[src/rtl/pipe_stage_reg.sv]
// pipe_stage_reg: parametrised inter-stage pipeline register with valid/ready
// handshake, optional two-entry skid buffer, synchronous flush and bubble
// zeroing of the control bundle.
//
// Ports:
//   clk_i        clock, rising edge
//   rst_i        synchronous active-high reset
//   flush_i      synchronous flush, discards all held entries
//   in_valid_i   upstream entry valid
//   in_ready_o   stage accepts an entry this cycle
//   in_data_i    upstream payload   [DATA_W]
//   in_ctrl_i    upstream control   [CTRL_W]
//   out_valid_o  entry presented downstream
//   out_ready_i  downstream accepts the entry
//   out_data_o   payload from the main register
//   out_ctrl_o   control from the main register (zeroed on bubbles if BUBBLE_ZERO)
//   occupancy_o  number of held entries (0..2)
module pipe_stage_reg #(
  parameter int unsigned DATA_W      = 160,
  parameter int unsigned CTRL_W      = 8,
  parameter int unsigned SKID        = 1,
  parameter int unsigned BUBBLE_ZERO = 1
) (
  input  logic              clk_i,
  input  logic              rst_i,
  input  logic              flush_i,
  input  logic              in_valid_i,
  output logic              in_ready_o,
  input  logic [DATA_W-1:0] in_data_i,
  input  logic [CTRL_W-1:0] in_ctrl_i,
  output logic              out_valid_o,
  input  logic              out_ready_i,
  output logic [DATA_W-1:0] out_data_o,
  output logic [CTRL_W-1:0] out_ctrl_o,
  output logic [1:0]        occupancy_o
);

  typedef enum logic [1:0] {
    EMPTY = 2'd0,
    HALF  = 2'd1,
    FULL  = 2'd2
  } stateT;

  stateT             stateQ;
  stateT             stateNext;
  logic [DATA_W-1:0] mainDataQ;
  logic [CTRL_W-1:0] mainCtrlQ;
  logic [DATA_W-1:0] skidDataQ;
  logic [CTRL_W-1:0] skidCtrlQ;
  logic              outValid;
  logic              accept;
  logic              pop;
  logic              loadMainIn;
  logic              loadMainSkid;
  logic              loadSkid;

  assign outValid = (stateQ != EMPTY);
  assign accept   = in_valid_i & in_ready_o;
  assign pop      = outValid & out_ready_i;

  // Next-state and register load selection; flush overrides any transfer.
  always_comb begin
    stateNext    = stateQ;
    loadMainIn   = 1'b0;
    loadMainSkid = 1'b0;
    loadSkid     = 1'b0;
    if (flush_i) begin
      stateNext = EMPTY;
    end else begin
      case (stateQ)
        EMPTY: begin
          if (accept) begin
            stateNext  = HALF;
            loadMainIn = 1'b1;
          end
        end
        HALF: begin
          if (accept && pop) begin
            loadMainIn = 1'b1;
          end else if (accept) begin
            // Without a skid entry, ready implies pop, so this only fires with SKID.
            if (SKID != 0) begin
              stateNext = FULL;
              loadSkid  = 1'b1;
            end else begin
              loadMainIn = 1'b1;
            end
          end else if (pop) begin
            stateNext = EMPTY;
          end
        end
        FULL: begin
          if (pop) begin
            stateNext    = HALF;
            loadMainSkid = 1'b1;
          end
        end
        default: begin
          stateNext = EMPTY;
        end
      endcase
    end
  end

  // State and main entry register; flush leaves the data untouched.
  always_ff @(posedge clk_i) begin
    if (rst_i) begin
      stateQ    <= EMPTY;
      mainDataQ <= '0;
      mainCtrlQ <= '0;
    end else begin
      stateQ <= stateNext;
      if (loadMainIn) begin
        mainDataQ <= in_data_i;
        mainCtrlQ <= in_ctrl_i;
      end else if (loadMainSkid) begin
        mainDataQ <= skidDataQ;
        mainCtrlQ <= skidCtrlQ;
      end
    end
  end

  generate
    if (SKID != 0) begin : gSkid
      logic inReadyQ;

      // Skid entry plus registered ready, so out_ready_i never reaches in_ready_o.
      always_ff @(posedge clk_i) begin
        if (rst_i) begin
          skidDataQ <= '0;
          skidCtrlQ <= '0;
          inReadyQ  <= 1'b1;
        end else begin
          if (loadSkid) begin
            skidDataQ <= in_data_i;
            skidCtrlQ <= in_ctrl_i;
          end
          inReadyQ <= (stateNext != FULL);
        end
      end

      assign in_ready_o = inReadyQ;
    end else begin : gNoSkid
      assign skidDataQ  = '0;
      assign skidCtrlQ  = '0;
      assign in_ready_o = ~outValid | out_ready_i;
    end
  endgenerate

  // Occupancy decode of the state register.
  always_comb begin
    occupancy_o = 2'd0;
    case (stateQ)
      HALF:    occupancy_o = 2'd1;
      FULL:    occupancy_o = 2'd2;
      default: occupancy_o = 2'd0;
    endcase
  end

  assign out_valid_o = outValid;
  assign out_data_o  = mainDataQ;

  // Bubbles carry zero control so they can never write state downstream.
  generate
    if (BUBBLE_ZERO != 0) begin : gBubbleZero
      assign out_ctrl_o = outValid ? mainCtrlQ : '0;
    end else begin : gBubbleKeep
      assign out_ctrl_o = mainCtrlQ;
    end
  endgenerate

  // Upstream must hold its payload while stalled.
  aInStable : assert property (@(posedge clk_i) disable iff (rst_i)
    (in_valid_i && !in_ready_o && !flush_i) |=>
      (!in_valid_i || ($stable(in_data_i) && $stable(in_ctrl_i))));

  // A presented entry only leaves through a pop or a flush.
  aOutHold : assert property (@(posedge clk_i) disable iff (rst_i)
    (out_valid_o && !out_ready_i && !flush_i) |=> out_valid_o);

endmodule
[config.mk]
export PLATFORM = ihp-sg13g2
export DESIGN_NAME = pipe_stage_reg
export DESIGN_NICKNAME = d
export VERILOG_FILES = /design/src/rtl/pipe_stage_reg.sv
export SDC_FILE = /design/constraint.sdc
export NUM_CORES = 1
export LEC_CHECK = 0
export BUFFER_PORTS_ARGS = -buffer_cell sg13g2_buf_4
export CAP_MARGIN = 0
export CORE_UTILIZATION = 45
export DETAILED_ROUTE_END_ITERATION = 8
export GPL_ROUTABILITY_DRIVEN = 0
export GPL_TIMING_DRIVEN = 1
export HOLD_SLACK_MARGIN = 0.12
export PLACE_DENSITY = 0.76
export SYNTH_ARGS = -nofsm -noshare
export SYNTH_HDL_FRONTEND = slang
export SYNTH_SLANG_ARGS = --single-unit
[constraint.sdc]
create_clock -name clk_i -period 1.7 [get_ports clk_i]
set_clock_uncertainty 0.2 [all_clocks]
set_input_delay 0.17 -clock clk_i [delete_from_list [all_inputs] [get_ports clk_i]]
set_output_delay 0.17 -clock clk_i [all_outputs]
set_load 0.02 [all_outputs]
======== Yosys cells after proc, flatten, opt, wreduce, memory -nomap -nowiden ========
Cells that the tools add are included.
word-level totals
  register bits ........................... 339
  bits of input ports ..................... 173
  word-level logic and storage cells ...... 38
  output and inout port bits .............. 172
cells by class
  bitwise operators ....................... 2
  reduce and logical (&&, ||, !) cells .... 4
  eq/ne operators ......................... 3
  multiplexer cells ....................... 23
operators with widths
  cell                                                             count
  160-bit 2-to-1 mux                                               2
  8-bit 2-to-1 mux                                                 3
  2-bit 2-to-1 mux                                                 6
  1-bit 2-to-1 mux                                                 9
  2-bit one-hot mux with 3 select lines                            1
  2-bit one-hot mux with 2 select lines                            1
  2-bit nonzero test                                               2
  1-bit AND                                                        2
  2-bit by 1-bit == test with 1-bit output, second input constant  1
  2-bit == test, second input constant                             1
  2-bit logical NOT                                                1
  2-bit != test, second input constant                             1
  1-bit one-hot mux with 2 select lines                            1
  1-bit logical AND                                                1

======== Longest topological paths before layout ========
Gate-level depths: netlist of the first run.
  word-level depth ........................ 8
  mapped depth ............................ 8
  mapped depth without buffers ............ 4

======== Least setup slack after synthesis of the first run ========
No wires, ideal clock.
  path kind ............................... reg2reg
  from .................................... register stateQ[1]
  to ...................................... register mainDataQ[113] (netlist: out_data_o[113])
  setup slack ............................. 427 ps
  stages on the path, launching flop included .. 9
  data arrival time ....................... 951 ps
  clock period less this slack ............ 1273 ps
  data required time ...................... 1378 ps
  path buffers ............................ 4
  setup time .............................. 122 ps
  path through ............................ dfrbpq_1 -> buf_8 -> nor2b_2 -> and2_1 -> buf_8 -> buf_16 -> buf_16 -> a21oi_2 -> a21oi_2
on the way
  cells in the longest elaborated chain, start to end .. 7
  elaborated cells between the ends (all ways) .. 14
  those cells by class .................... eq/ne (2); mux (7); bitwise (1); reduce/logical (4)
ends and longest elaborated chain
  element                                                          RTL line  RTL
  start: declaration                                               44        stateT stateQ;
  start signal: assignment                                         112       stateQ <= stateNext;
  2-bit nonzero test                                               57        assign outValid = (stateQ != EMPTY);
  1-bit AND                                                        59        assign pop = outValid & out_ready_i;
  1-bit logical AND                                                78        if (accept && pop) begin
  1-bit 2-to-1 mux                                                 78
  1-bit one-hot mux with 2 select lines                            70        case (stateQ)
  1-bit 2-to-1 mux                                                 67        if (flush_i) begin
  160-bit 2-to-1 mux / 2-bit nonzero test (equally long branches)  n/a
  end signal: assignment                                           114       mainDataQ <= in_data_i;
  end signal: assignment                                           117       mainDataQ <= skidDataQ;
  end: declaration                                                 46        logic [DATA_W-1:0] mainDataQ;
Several ways; a longest one is shown, not always the timed one.
A chain may end at the register's enable or synchronous reset.

======== Final worst setup path of the first run ========
  from .................................... input port in_valid_i
  to ...................................... register skidDataQ[100]
on the way
  cells in the longest elaborated chain, start to end .. 5
  elaborated cells between the ends (all ways) .. 6
  those cells by class .................... mux (4); bitwise (1); reduce/logical (1)
ends and longest elaborated chain
  element                                                       RTL line  RTL
  start: declaration                                            27        input logic in_valid_i,
  1-bit AND *                                                   58        assign accept = in_valid_i & in_ready_o;
  1-bit 2-to-1 mux / 1-bit logical AND (equally long branches)  80, 78
  1-bit 2-to-1 mux *                                            78
  1-bit 2-to-1 mux *                                            70
  1-bit 2-to-1 mux *                                            67
  end signal: assignment                                        135       skidDataQ <= in_data_i;
  end: declaration                                              48        logic [DATA_W-1:0] skidDataQ;
Every way passes the cells marked *; elsewhere a longest branch is shown, timed or not.

==> results.py, run 1 <==
metrics = {
    "worst_setup_path": {
        "path_class": "in2reg",
        "start_kind": "input port",
        "crit_path_end_kind": "flip-flop",
        "path_max_fanout": 8,
        "worst_ep_required_time_ns": 1.72,
        "arrival_ns": 1.67,
    },
    "grt": {
        "grt_first_pass_wirelength_mm": 127,
        "grt_pass1_vias": 17049,
        "antenna_found_initial": 0,
        "grt_overflow": 0,
        "grt_max_degree": 9,
        "gr-usage-all-layers_pct": 12.5,
    },
    "yosys": {
        "synth-seq-cells": 339,
        "synth.top_cell.area_share_pct": 55.0,
        "ys_seq_area_share_pct": 55.0,
        "syn_area_um2": 30200,
        "synthCells": 1702,
        "yosysWarnings": 1,
        "synth_area_leaders": "dfrbpq_1 (55%), nand2_1 (12%), a21oi_1 (9.5%)",
        "synth_cell_type_count": 25,
        "avgSynthCellArea_um2": 17.8,
        "synth_area_leader_cell": "dfrbpq_1",
    },
    "sta": {
        "finalHoldViolCount": 0,
        "worst_slack_ns": 0.0434,
        "whs_ns": 0.107,
        "drv_fanout": 0,
        "max_freq_mhz": 604,
        "fin_crit_sh_pct": 97.4,
        "fin_crit_ns": 1.66,
        "slew_headroom_pct": 88.9,
        "tightest_slew_ns": 0.277,
        "setup_violations": 0,
        "finalMaxSlewViolations": 0,
    },
    "clock_tree": {
        "cts_sinks": 339,
        "cts_tree": "built",
        "numCtsBuffers": 52,
        "clkTransAtPathRegs_ns": 0.03,
        "clockBufferDepth": 3,
        "cts_root_buf": "buf_8",
        "insertion_delay_ns": 0.33,
        "cts_htree_levels": 3,
    },
    "floorplanning": {
        "initial_core_util_pct": 45.4,
        "dieArea_um2": 86500,
        "core_area_um2": 66500,
        "well_tap_count": 0,
        "die_x_um": 294,
        "die_y_um": 294,
        "rows": 68,
        "ioPinCount": 345,
    },
    "power_and_ir_drop": {
        "pwr-share-comb_pct": 10.1,
        "p_sw_share_pct": 17.6,
        "power_density_nw_per_um2": 437,
        "switchingPower_mw": 3.57,
        "p_int_mw": 16.8,
        "clockPowerShare_pct": 34.4,
        "p_leak_nw": 1720,
        "pwr-share-seq_pct": 55.5,
        "vdd_drop_max_v": 0.0167,
    },
    "placement": {
        "dpl.hpwl_mm": 55.8,
        "post-place-ws_ns": 0.0798,
        "numPortBuffers": 344,
    },
    "detailed_routing": {
        "routedWlPerCell_um": 28.5,
        "ant_nets": 0,
        "first_iter_violations": 1347,
        "drc": 0,
        "avgViaCountPerCell": 5.70,
        "dr.pass1.iters": 8,
        "wl_mm": 84.3,
        "vias": 16861,
    },
    "outcome": {
        "status": "complete, no violations",
    },
    "hold_path": {
        "hp-class": "reg2reg",
    },
    "layout": {
        "drive_above_1_share_pct": 22.9,
        "fin_nets": 3127,
        "area_growth_pct": 54.0,
        "antenna_cells": 0,
        "fillCellCount": 2767,
    },
    "flow_run": {
        "cap_violations": 0,
    },
}
what timing repair did:
action	4_1_cts	5_1_grt
gates resized for setup	0	6
hold buffers	394	1
hold endpoints to repair	339	2
setup buffers	0	6
setup endpoints to repair	0	18
registers in the layout, indices dropped and copies added, names as in the netlist:
name,cells
in_ready_o,1
stateQ,2
skidDataQ,160
mainCtrlQ,8
skidCtrlQ,8
out_data_o,160
stage by stage:
stage	setup TNS [ns]	util, %	power, mW	cells	area, um^2
after global routing	-0.00727	70.0	20.8	2958	46500
after floorplan	0	-	12.1	2040	32700
final	0	70.0	20.3	2958	46500
after detailed placement	0	56.5	12.9	2499	37600
after global placement	0	56.5	12.8	2498	37600
after CTS	0	69.8	20.2	2951	46400
synth_stat cells (all sizes together):
master	instances
nor2	2
xnor2	1
nor4	2
nor2b	12
nand3b	2
nand4	2
o21ai	171
dfrbpq	339
buf	154
a21o	1
nor3	1
and2	1
a21oi	503
nand2b	1
tiehi	1
nand2	505
inv	4
final cells by class:
cell class                 instances  area (um^2)  share of cell area [%]
sequential                       339        16600                    35.7
clock buffer                      58         2430                    5.23
inverter                           4         23.6                  0.0507
timing repair buffer            1014        13900                    29.9
multi-input combinational       1204        11100                    23.8
tie                              339         2460                    5.29
per-layer routing:
| metal | routed length (um) | vias to the layer above | global-route usage [%] | share of wire [%] |
|---|---|---|---|---|
| Metal1 | - | 8223 | - | - |
| Metal2 | 46000 | 7888 | 33.7 | 55 |
| Metal3 | 32500 | 744 | 17.2 | 39 |
| Metal4 | 5740 | 6 | 0.948 | 6.8 |
| Metal5 | 12 | - | 0 | 0.014 |
cells in the final DEF (no fill, tap or decap):
master	instances
buf_8	27
dfrbpq_1	337
nor3_1	1
nand3b_1	2
o21ai_1	171
a21oi_1	317
inv_2	1
buf_16	49
nand4_1	2
buf_2	45
a21oi_2	186
xnor2_1	1
nor2b_1	10
inv_1	3
nand2b_1	1
and2_1	1
nor4_2	2
nor2_2	1
nand2_1	504
buf_4	360
nor2_1	1
dfrbpq_2	2
tiehi	339
nand2_2	1
dlygate4sd3_1	395
a21o_1	1
buf_1	196
nor2b_2	2
logic make-up after synthesis:
group	Yosys count	synth area share, %
flip-flops	339	55.0
XOR/XNOR	1	0.0480
buffers and inverters	158	8.38
other	1	0.0240
AO/OA/AOI/OAI	675	23.6
AND/OR/NAND/NOR	528	13.0
path summary, 6_finish.rpt:
kind / startpoint / to / slack, ns / cells past startpoint
worst min register to register: out_data_o[66] / out_data_o[66] / 0.11 / 2
worst max register to register: in_ready_o / skidDataQ[100] / 0.07 / 8
worst max-delay path: in_valid_i / skidDataQ[100] / 0.04 / 10
worst min-delay path: out_data_o[66] / out_data_o[66] / 0.11 / 2
worst max-delay path: stages:
cell and delay, ns:
buf_4 0.07, dlygate4sd3_1 0.38, nand2_2 0.09, nor4_2 0.17, buf_2 0.13, buf_8 0.09, buf_8 0.08, nand2_1 0.05
a21oi_1 0.06, dlygate4sd3_1 0.37
power by group through the flow:
stage | logic [mW] | clock network (mW) | registers [mW]
finish | 2.04 | 7.00 | 11.3
global route | 2.19 | 7.34 | 11.3
CTS | 1.96 | 7.00 | 11.3
detailed placement | 1.50 | 0 | 11.4
global placement | 1.48 | 0 | 11.4
floorplan | 0.608 | 0 | 11.5
Note: power is estimated with default switching activity, not from simulation.
==> inputs of run 2 (changes only) <==
- CORE_UTILIZATION: 45 -> 57
- CTS_BUF_LIST: unset -> sg13g2_buf_4 sg13g2_buf_8
- PLACE_DENSITY: 0.76 -> 0.92
==> run 2 against run 1 <==
The flow now finishes with violations (negative setup slack). Sequential power about the same. Hold slack improved by 0.0050 ns. Worst setup slack worse by 0.066 ns. Fmax decreased by 3.8%. Final cell count fell by 2.6%. Sequential share of layout area up 1.9 points. Global-route usage rose by 5.8 points. Combinational power rose by 3%. Clock power shrank 33%. Routed wire length increased by 19%. Utilization is 15 points higher. Highest routed layer unchanged.
==> results.py, run 2 (same netlist as run 1, synthesis figures left out) <==
metrics = {
    "worst_setup_path": {
        "crit_path_end_kind": "flip-flop",
        "rr_startpoint": "stateQ[1]",
        "start_kind": "input port",
        "rrSetupSlack_ns": 0.03,
        "r2r_end": "out_data_o[146]",
        "arrival_ns": 1.67,
        "worst_ep_required_time_ns": 1.65,
        "path_class": "in2reg",
        "reg2regPathDepth": 7,
        "path_max_fanout": 8,
    },
    "sta": {
        "tightest_slew_ns": 0.281,
        "slew_headroom_pct": 88.8,
        "whs_ns": 0.112,
        "finalHoldViolCount": 0,
        "fin_crit_sh_pct": 101,
        "fin_crit_ns": 1.72,
        "fin_setup_tns_ns": -0.0503,
        "setup_violations": 3,
        "max_freq_mhz": 581,
        "drv_fanout": 0,
        "finalMaxSlewViolations": 0,
        "worst_slack_ns": -0.0223,
    },
    "outcome": {
        "violations": "negative setup slack",
        "status": "complete, but fails checks",
    },
    "floorplanning": {
        "well_tap_count": 0,
        "dieArea_um2": 70400,
        "ioPinCount": 345,
        "die_x_um": 265,
        "rows": 60,
        "core_area_um2": 52100,
        "die_y_um": 265,
        "initial_core_util_pct": 57.9,
    },
    "clock_tree": {
        "clockBufferDepth": 3,
        "cts_htree_levels": 3,
        "cts_tree": "built",
        "clkTransAtPathRegs_ns": 0.04,
        "cts_sinks": 339,
        "numCtsBuffers": 52,
        "insertion_delay_ns": 0.31,
        "cts_root_buf": "buf_8",
    },
    "detailed_routing": {
        "ant_nets": 0,
        "dr.pass1.iters": 5,
        "routedWlPerCell_um": 34.9,
        "vias": 18875,
        "first_iter_violations": 1990,
        "avgViaCountPerCell": 6.55,
        "wl_mm": 100,
        "drc": 0,
    },
    "placement": {
        "place_inst": 2486,
        "dpl.hpwl_mm": 56.3,
        "post-place-ws_ns": 0.0454,
        "numPortBuffers": 344,
    },
    "power_and_ir_drop": {
        "p_sw_share_pct": 19.1,
        "power_density_nw_per_um2": 410,
        "pwr-share-comb_pct": 11.7,
        "p_leak_nw": 978,
        "p_total_mw": 18.1,
        "switchingPower_mw": 3.46,
        "vdd_drop_max_v": 0.00996,
        "p_int_mw": 14.6,
        "clockPowerShare_pct": 26.0,
        "pwr-share-seq_pct": 62.3,
    },
    "layout": {
        "stdcell_count": 2880,
        "drive_above_1_share_pct": 23.4,
        "area_growth_pct": 46.2,
        "fin_nets": 3049,
        "antenna_cells": 0,
        "final_cell_mix": "nand2_1 (504), buf_4 (351), tiehi (339)",
        "mostFrequentLayoutCell": "nand2_1",
    },
    "flow_run": {
        "cap_violations": 0,
    },
    "hold_path": {
        "holdPathStages": 2,
        "worstHoldStart": "out_data_o[159]",
        "holdPathEnd": "out_data_o[159]",
        "hp-class": "reg2reg",
    },
    "grt": {
        "grt_pass1_vias": 17939,
        "grt_first_pass_wirelength_mm": 147,
        "grt_max_degree": 9,
        "grt_overflow": 0,
        "antenna_found_initial": 0,
        "gr-usage-all-layers_pct": 18.3,
    },
}
[run 2: how the worst max path moves through the flow]
| stage | start | endpoint | slack, ns | cells past startpoint |
|---|---|---|---|---|
| 6_report | flush_i | out_data_o[146] | -0.02 | 9 |
| 3_5_place_dp | out_ready_i | out_data_o[119] | 0.05 | 8 |
| 5_1_grt | flush_i | out_data_o[141] | -0.02 | 9 |
| 3_3_place_gp | out_ready_i | out_data_o[118] | 0.05 | 8 |
| 4_1_cts | out_ready_i | skidDataQ[130] | 0.006 | 9 |
| 2_1_floorplan | stateQ[1] | out_data_o[113] | 0.43 | 8 |
[run 2: timing repair]
| action | 4_1_cts | 5_1_grt |
|---|---|---|
| setup buffers | 0 | 9 |
| endpoints found under the setup margin | 0 | 201 |
| hold endpoints to repair | 339 | 0 |
| gates resized for setup | 0 | 22 |
| hold buffers | 328 | 0 |
[run 2: layout make-up]
cell class	count	area, um^2
sequential	339	16600
timing repair buffer	936	12600
multi-input combinational	1204	11100
fill	1471	7980
tie	339	2460
clock buffer	57	1340
inverter	4	23.6
clock inverter	1	10.9
[run 2: per-layer routing]
layer	wire (um)	GRT usage, %
Metal5	156	0
Metal4	15000	4.79
Metal3	35300	22.1
Metal2	50000	49.5
[run 2: metrics by stage]
step | cell area [um^2] | utilization, %
6_report | 44200 | 84.7
3_5_place_dp | 37300 | 71.6
2_1_floorplan | 32700 | -
3_3_place_gp | 37300 | 71.6
5_1_grt | 44200 | 84.7
4_1_cts | 44100 | 84.5
[run 2: worst max-delay path, stage by stage]
cell	delay (ns)
buf_4	0.07
dlygate4sd3_1	0.47
nor2b_2	0.13
and2_1	0.17
buf_8	0.12
buf_2	0.14
buf_1	0.16
nand2_1	0.10
a21oi_1	0.14
[run 2: power by group through the flow]
stage	Sequential, mW	Clock [mW]	Combinational [mW]
6_report	11.3	4.70	2.11
5_1_grt	11.3	4.93	2.22
4_1_cts	11.3	4.48	1.92
3_3_place_gp	11.4	0	1.44
3_5_place_dp	11.4	0	1.48
2_1_floorplan	11.5	0	0.608
==> inputs of run 3 (changes only) <==
- BUFFER_PORTS_ARGS: -buffer_cell sg13g2_buf_4 -> unset
- CORE_UTILIZATION: 57 -> 58
- DONT_BUFFER_PORTS: unset -> 1
- PLACE_DENSITY: 0.92 -> 0.85
==> run 3 against run 2 <==
The run ends with negative hold slack unresolved. Final cell count decreased by 14%. Fmax up 4.3%. Critical path depth down 1. Non-clock buffer count decreased by 406. Critical endpoint is now out_data_o[7]. Largest cell class unchanged. Largest power group unchanged. Highest routed layer unchanged.
==> results.py, run 3 (same netlist as run 1, synthesis figures left out) <==
metrics = {
    "flow_run": {
        "cap_violations": 0,
    },
    "floorplanning": {
        "core_area_um2": 51600,
        "initial_core_util_pct": 58.6,
        "rows": 60,
        "ioPinCount": 345,
        "well_tap_count": 0,
        "die_x_um": 263,
        "die_y_um": 263,
        "dieArea_um2": 69300,
    },
    "sta": {
        "slew_headroom_pct": 84.0,
        "whs_ns": -0.244,
        "worst_slack_ns": 0.0485,
        "drv_fanout": 0,
        "fin_crit_sh_pct": 97.1,
        "finalMaxSlewViolations": 0,
        "setup_violations": 0,
        "finalHoldViolCount": 169,
        "tightest_slew_ns": 0.401,
        "max_freq_mhz": 606,
        "fin_crit_ns": 1.65,
    },
    "placement": {
        "post-place-ws_ns": 0.0231,
        "numPortBuffers": 0,
        "dpl.hpwl_mm": 49.9,
    },
    "layout": {
        "final_cell_mix": "nand2_1 (504), tiehi (339), dfrbpq_1 (337)",
        "area_growth_pct": 26.9,
        "antenna_cells": 0,
        "drive_above_1_share_pct": 12.7,
        "postLayoutCoreUtil_pct": 74.3,
        "fin_nets": 2643,
        "mostFrequentLayoutCell": "nand2_1",
    },
    "detailed_routing": {
        "drc": 0,
        "vias": 16070,
        "first_iter_violations": 1504,
        "dr.pass1.iters": 5,
        "avgViaCountPerCell": 6.50,
        "wl_mm": 80.7,
        "ant_nets": 0,
        "metal4RoutedLength_mm": 8.16,
        "metal2_length_mm": 40.9,
        "routedWlPerCell_um": 32.6,
        "routed-wl-metal3_mm": 31.4,
    },
    "grt": {
        "gr-usage-all-layers_pct": 14.8,
        "grt_max_degree": 172,
        "grt_overflow": 0,
        "grt_first_pass_wirelength_mm": 120,
        "grt_pass1_vias": 15441,
        "antenna_found_initial": 0,
    },
    "worst_setup_path": {
        "start_kind": "flip-flop",
        "path_max_fanout": 8,
        "crit_path_end_kind": "flip-flop",
        "arrival_ns": 1.63,
        "worst_ep_required_time_ns": 1.68,
        "reg2regPathDepth": 8,
        "path_class": "reg2reg",
    },
    "clock_tree": {
        "numCtsBuffers": 52,
        "cts_tree": "built",
        "insertion_delay_ns": 0.30,
        "clockBufferDepth": 3,
        "clkTransAtPathRegs_ns": 0.04,
        "cts_sinks": 339,
        "cts_htree_levels": 3,
        "cts_root_buf": "buf_8",
    },
    "power_and_ir_drop": {
        "vdd_drop_max_v": 0.00543,
        "p_leak_nw": 1150,
        "power_density_nw_per_um2": 450,
    },
    "hold_path": {
        "holdPathStages": 1,
        "hp-class": "in2reg",
    },
    "outcome": {
        "status": "complete, but fails checks",
        "violations": "negative hold slack",
    },
}
-- run 3: cell count changes in the layout (fill, tap and decap cells not counted), moves of 2 or more --
cell	change
buf_2	-26
buf_4	-335
buf_8	+2
dlygate4sd3_1	-47
-- run 3: worst max-delay path, cell delays in order (launching register included) --
cell and delay (ns):
dfrbpq_2 0.21, nor2b_2 0.11, nor4_2 0.15, buf_8 0.14
buf_8 0.10, buf_1 0.08, dlygate4sd3_1 0.39, a21oi_1 0.06
a21oi_1 0.09
-- run 3: repair_timing --
action,in CTS,in global routing
setup buffers,0,5
setup endpoints to repair,0,109
hold buffers,278,2
resized for setup,0,12
endpoints found under the hold margin,339,171
-- run 3: metal layers --
layer / up-vias / share of wire, % / GRT usage (%)
Metal1: 7240 / - / -
Metal2: 7677 / 51 / 39.2
Metal3: 1131 / 39 / 20.2
Metal4: 22 / 10 / 1.92
Metal5: - / 0.21 / 0.0500
-- run 3: cell type report --
| type | instances | area, um^2 |
|---|---|---|
| fill | 1956 | 13300 |
| tie | 339 | 2460 |
| multi-input combinational | 1204 | 11100 |
| timing repair buffer | 530 | 6810 |
| clock inverter | 1 | 10.9 |
| sequential | 339 | 16600 |
| inverter | 4 | 23.6 |
| clock buffer | 57 | 1340 |
-- run 3: final timing paths --
| check | from | slack, ns | end |
|---|---|---|---|
| min reg2reg | skidDataQ[23] | 0.10 | skidDataQ[23] |
| max reg2reg | stateQ[0] | 0.05 | out_data_o[7] |
| min | rst_i | -0.24 | skidDataQ[32] |
| max | stateQ[0] | 0.05 | out_data_o[7] |
-- run 3: report_power, final --
part	internal [mW]	switching, mW
Combinational	0.492	0.680
Clock	2.48	2.16
Sequential	11.1	0.301
Total	14.1	3.14
-- run 3: metrics by stage --
stage,power [mW],setup TNS [ns],std cells,instance area [um^2]
3_3_place_gp,12.2,0,2126,32300
4_1_cts,17.0,0,2467,38200
6_report,17.2,0,2474,38300
2_1_floorplan,12.1,0,2040,32700
3_5_place_dp,12.2,0,2131,32400
5_1_grt,17.6,-0.0222,2474,38300
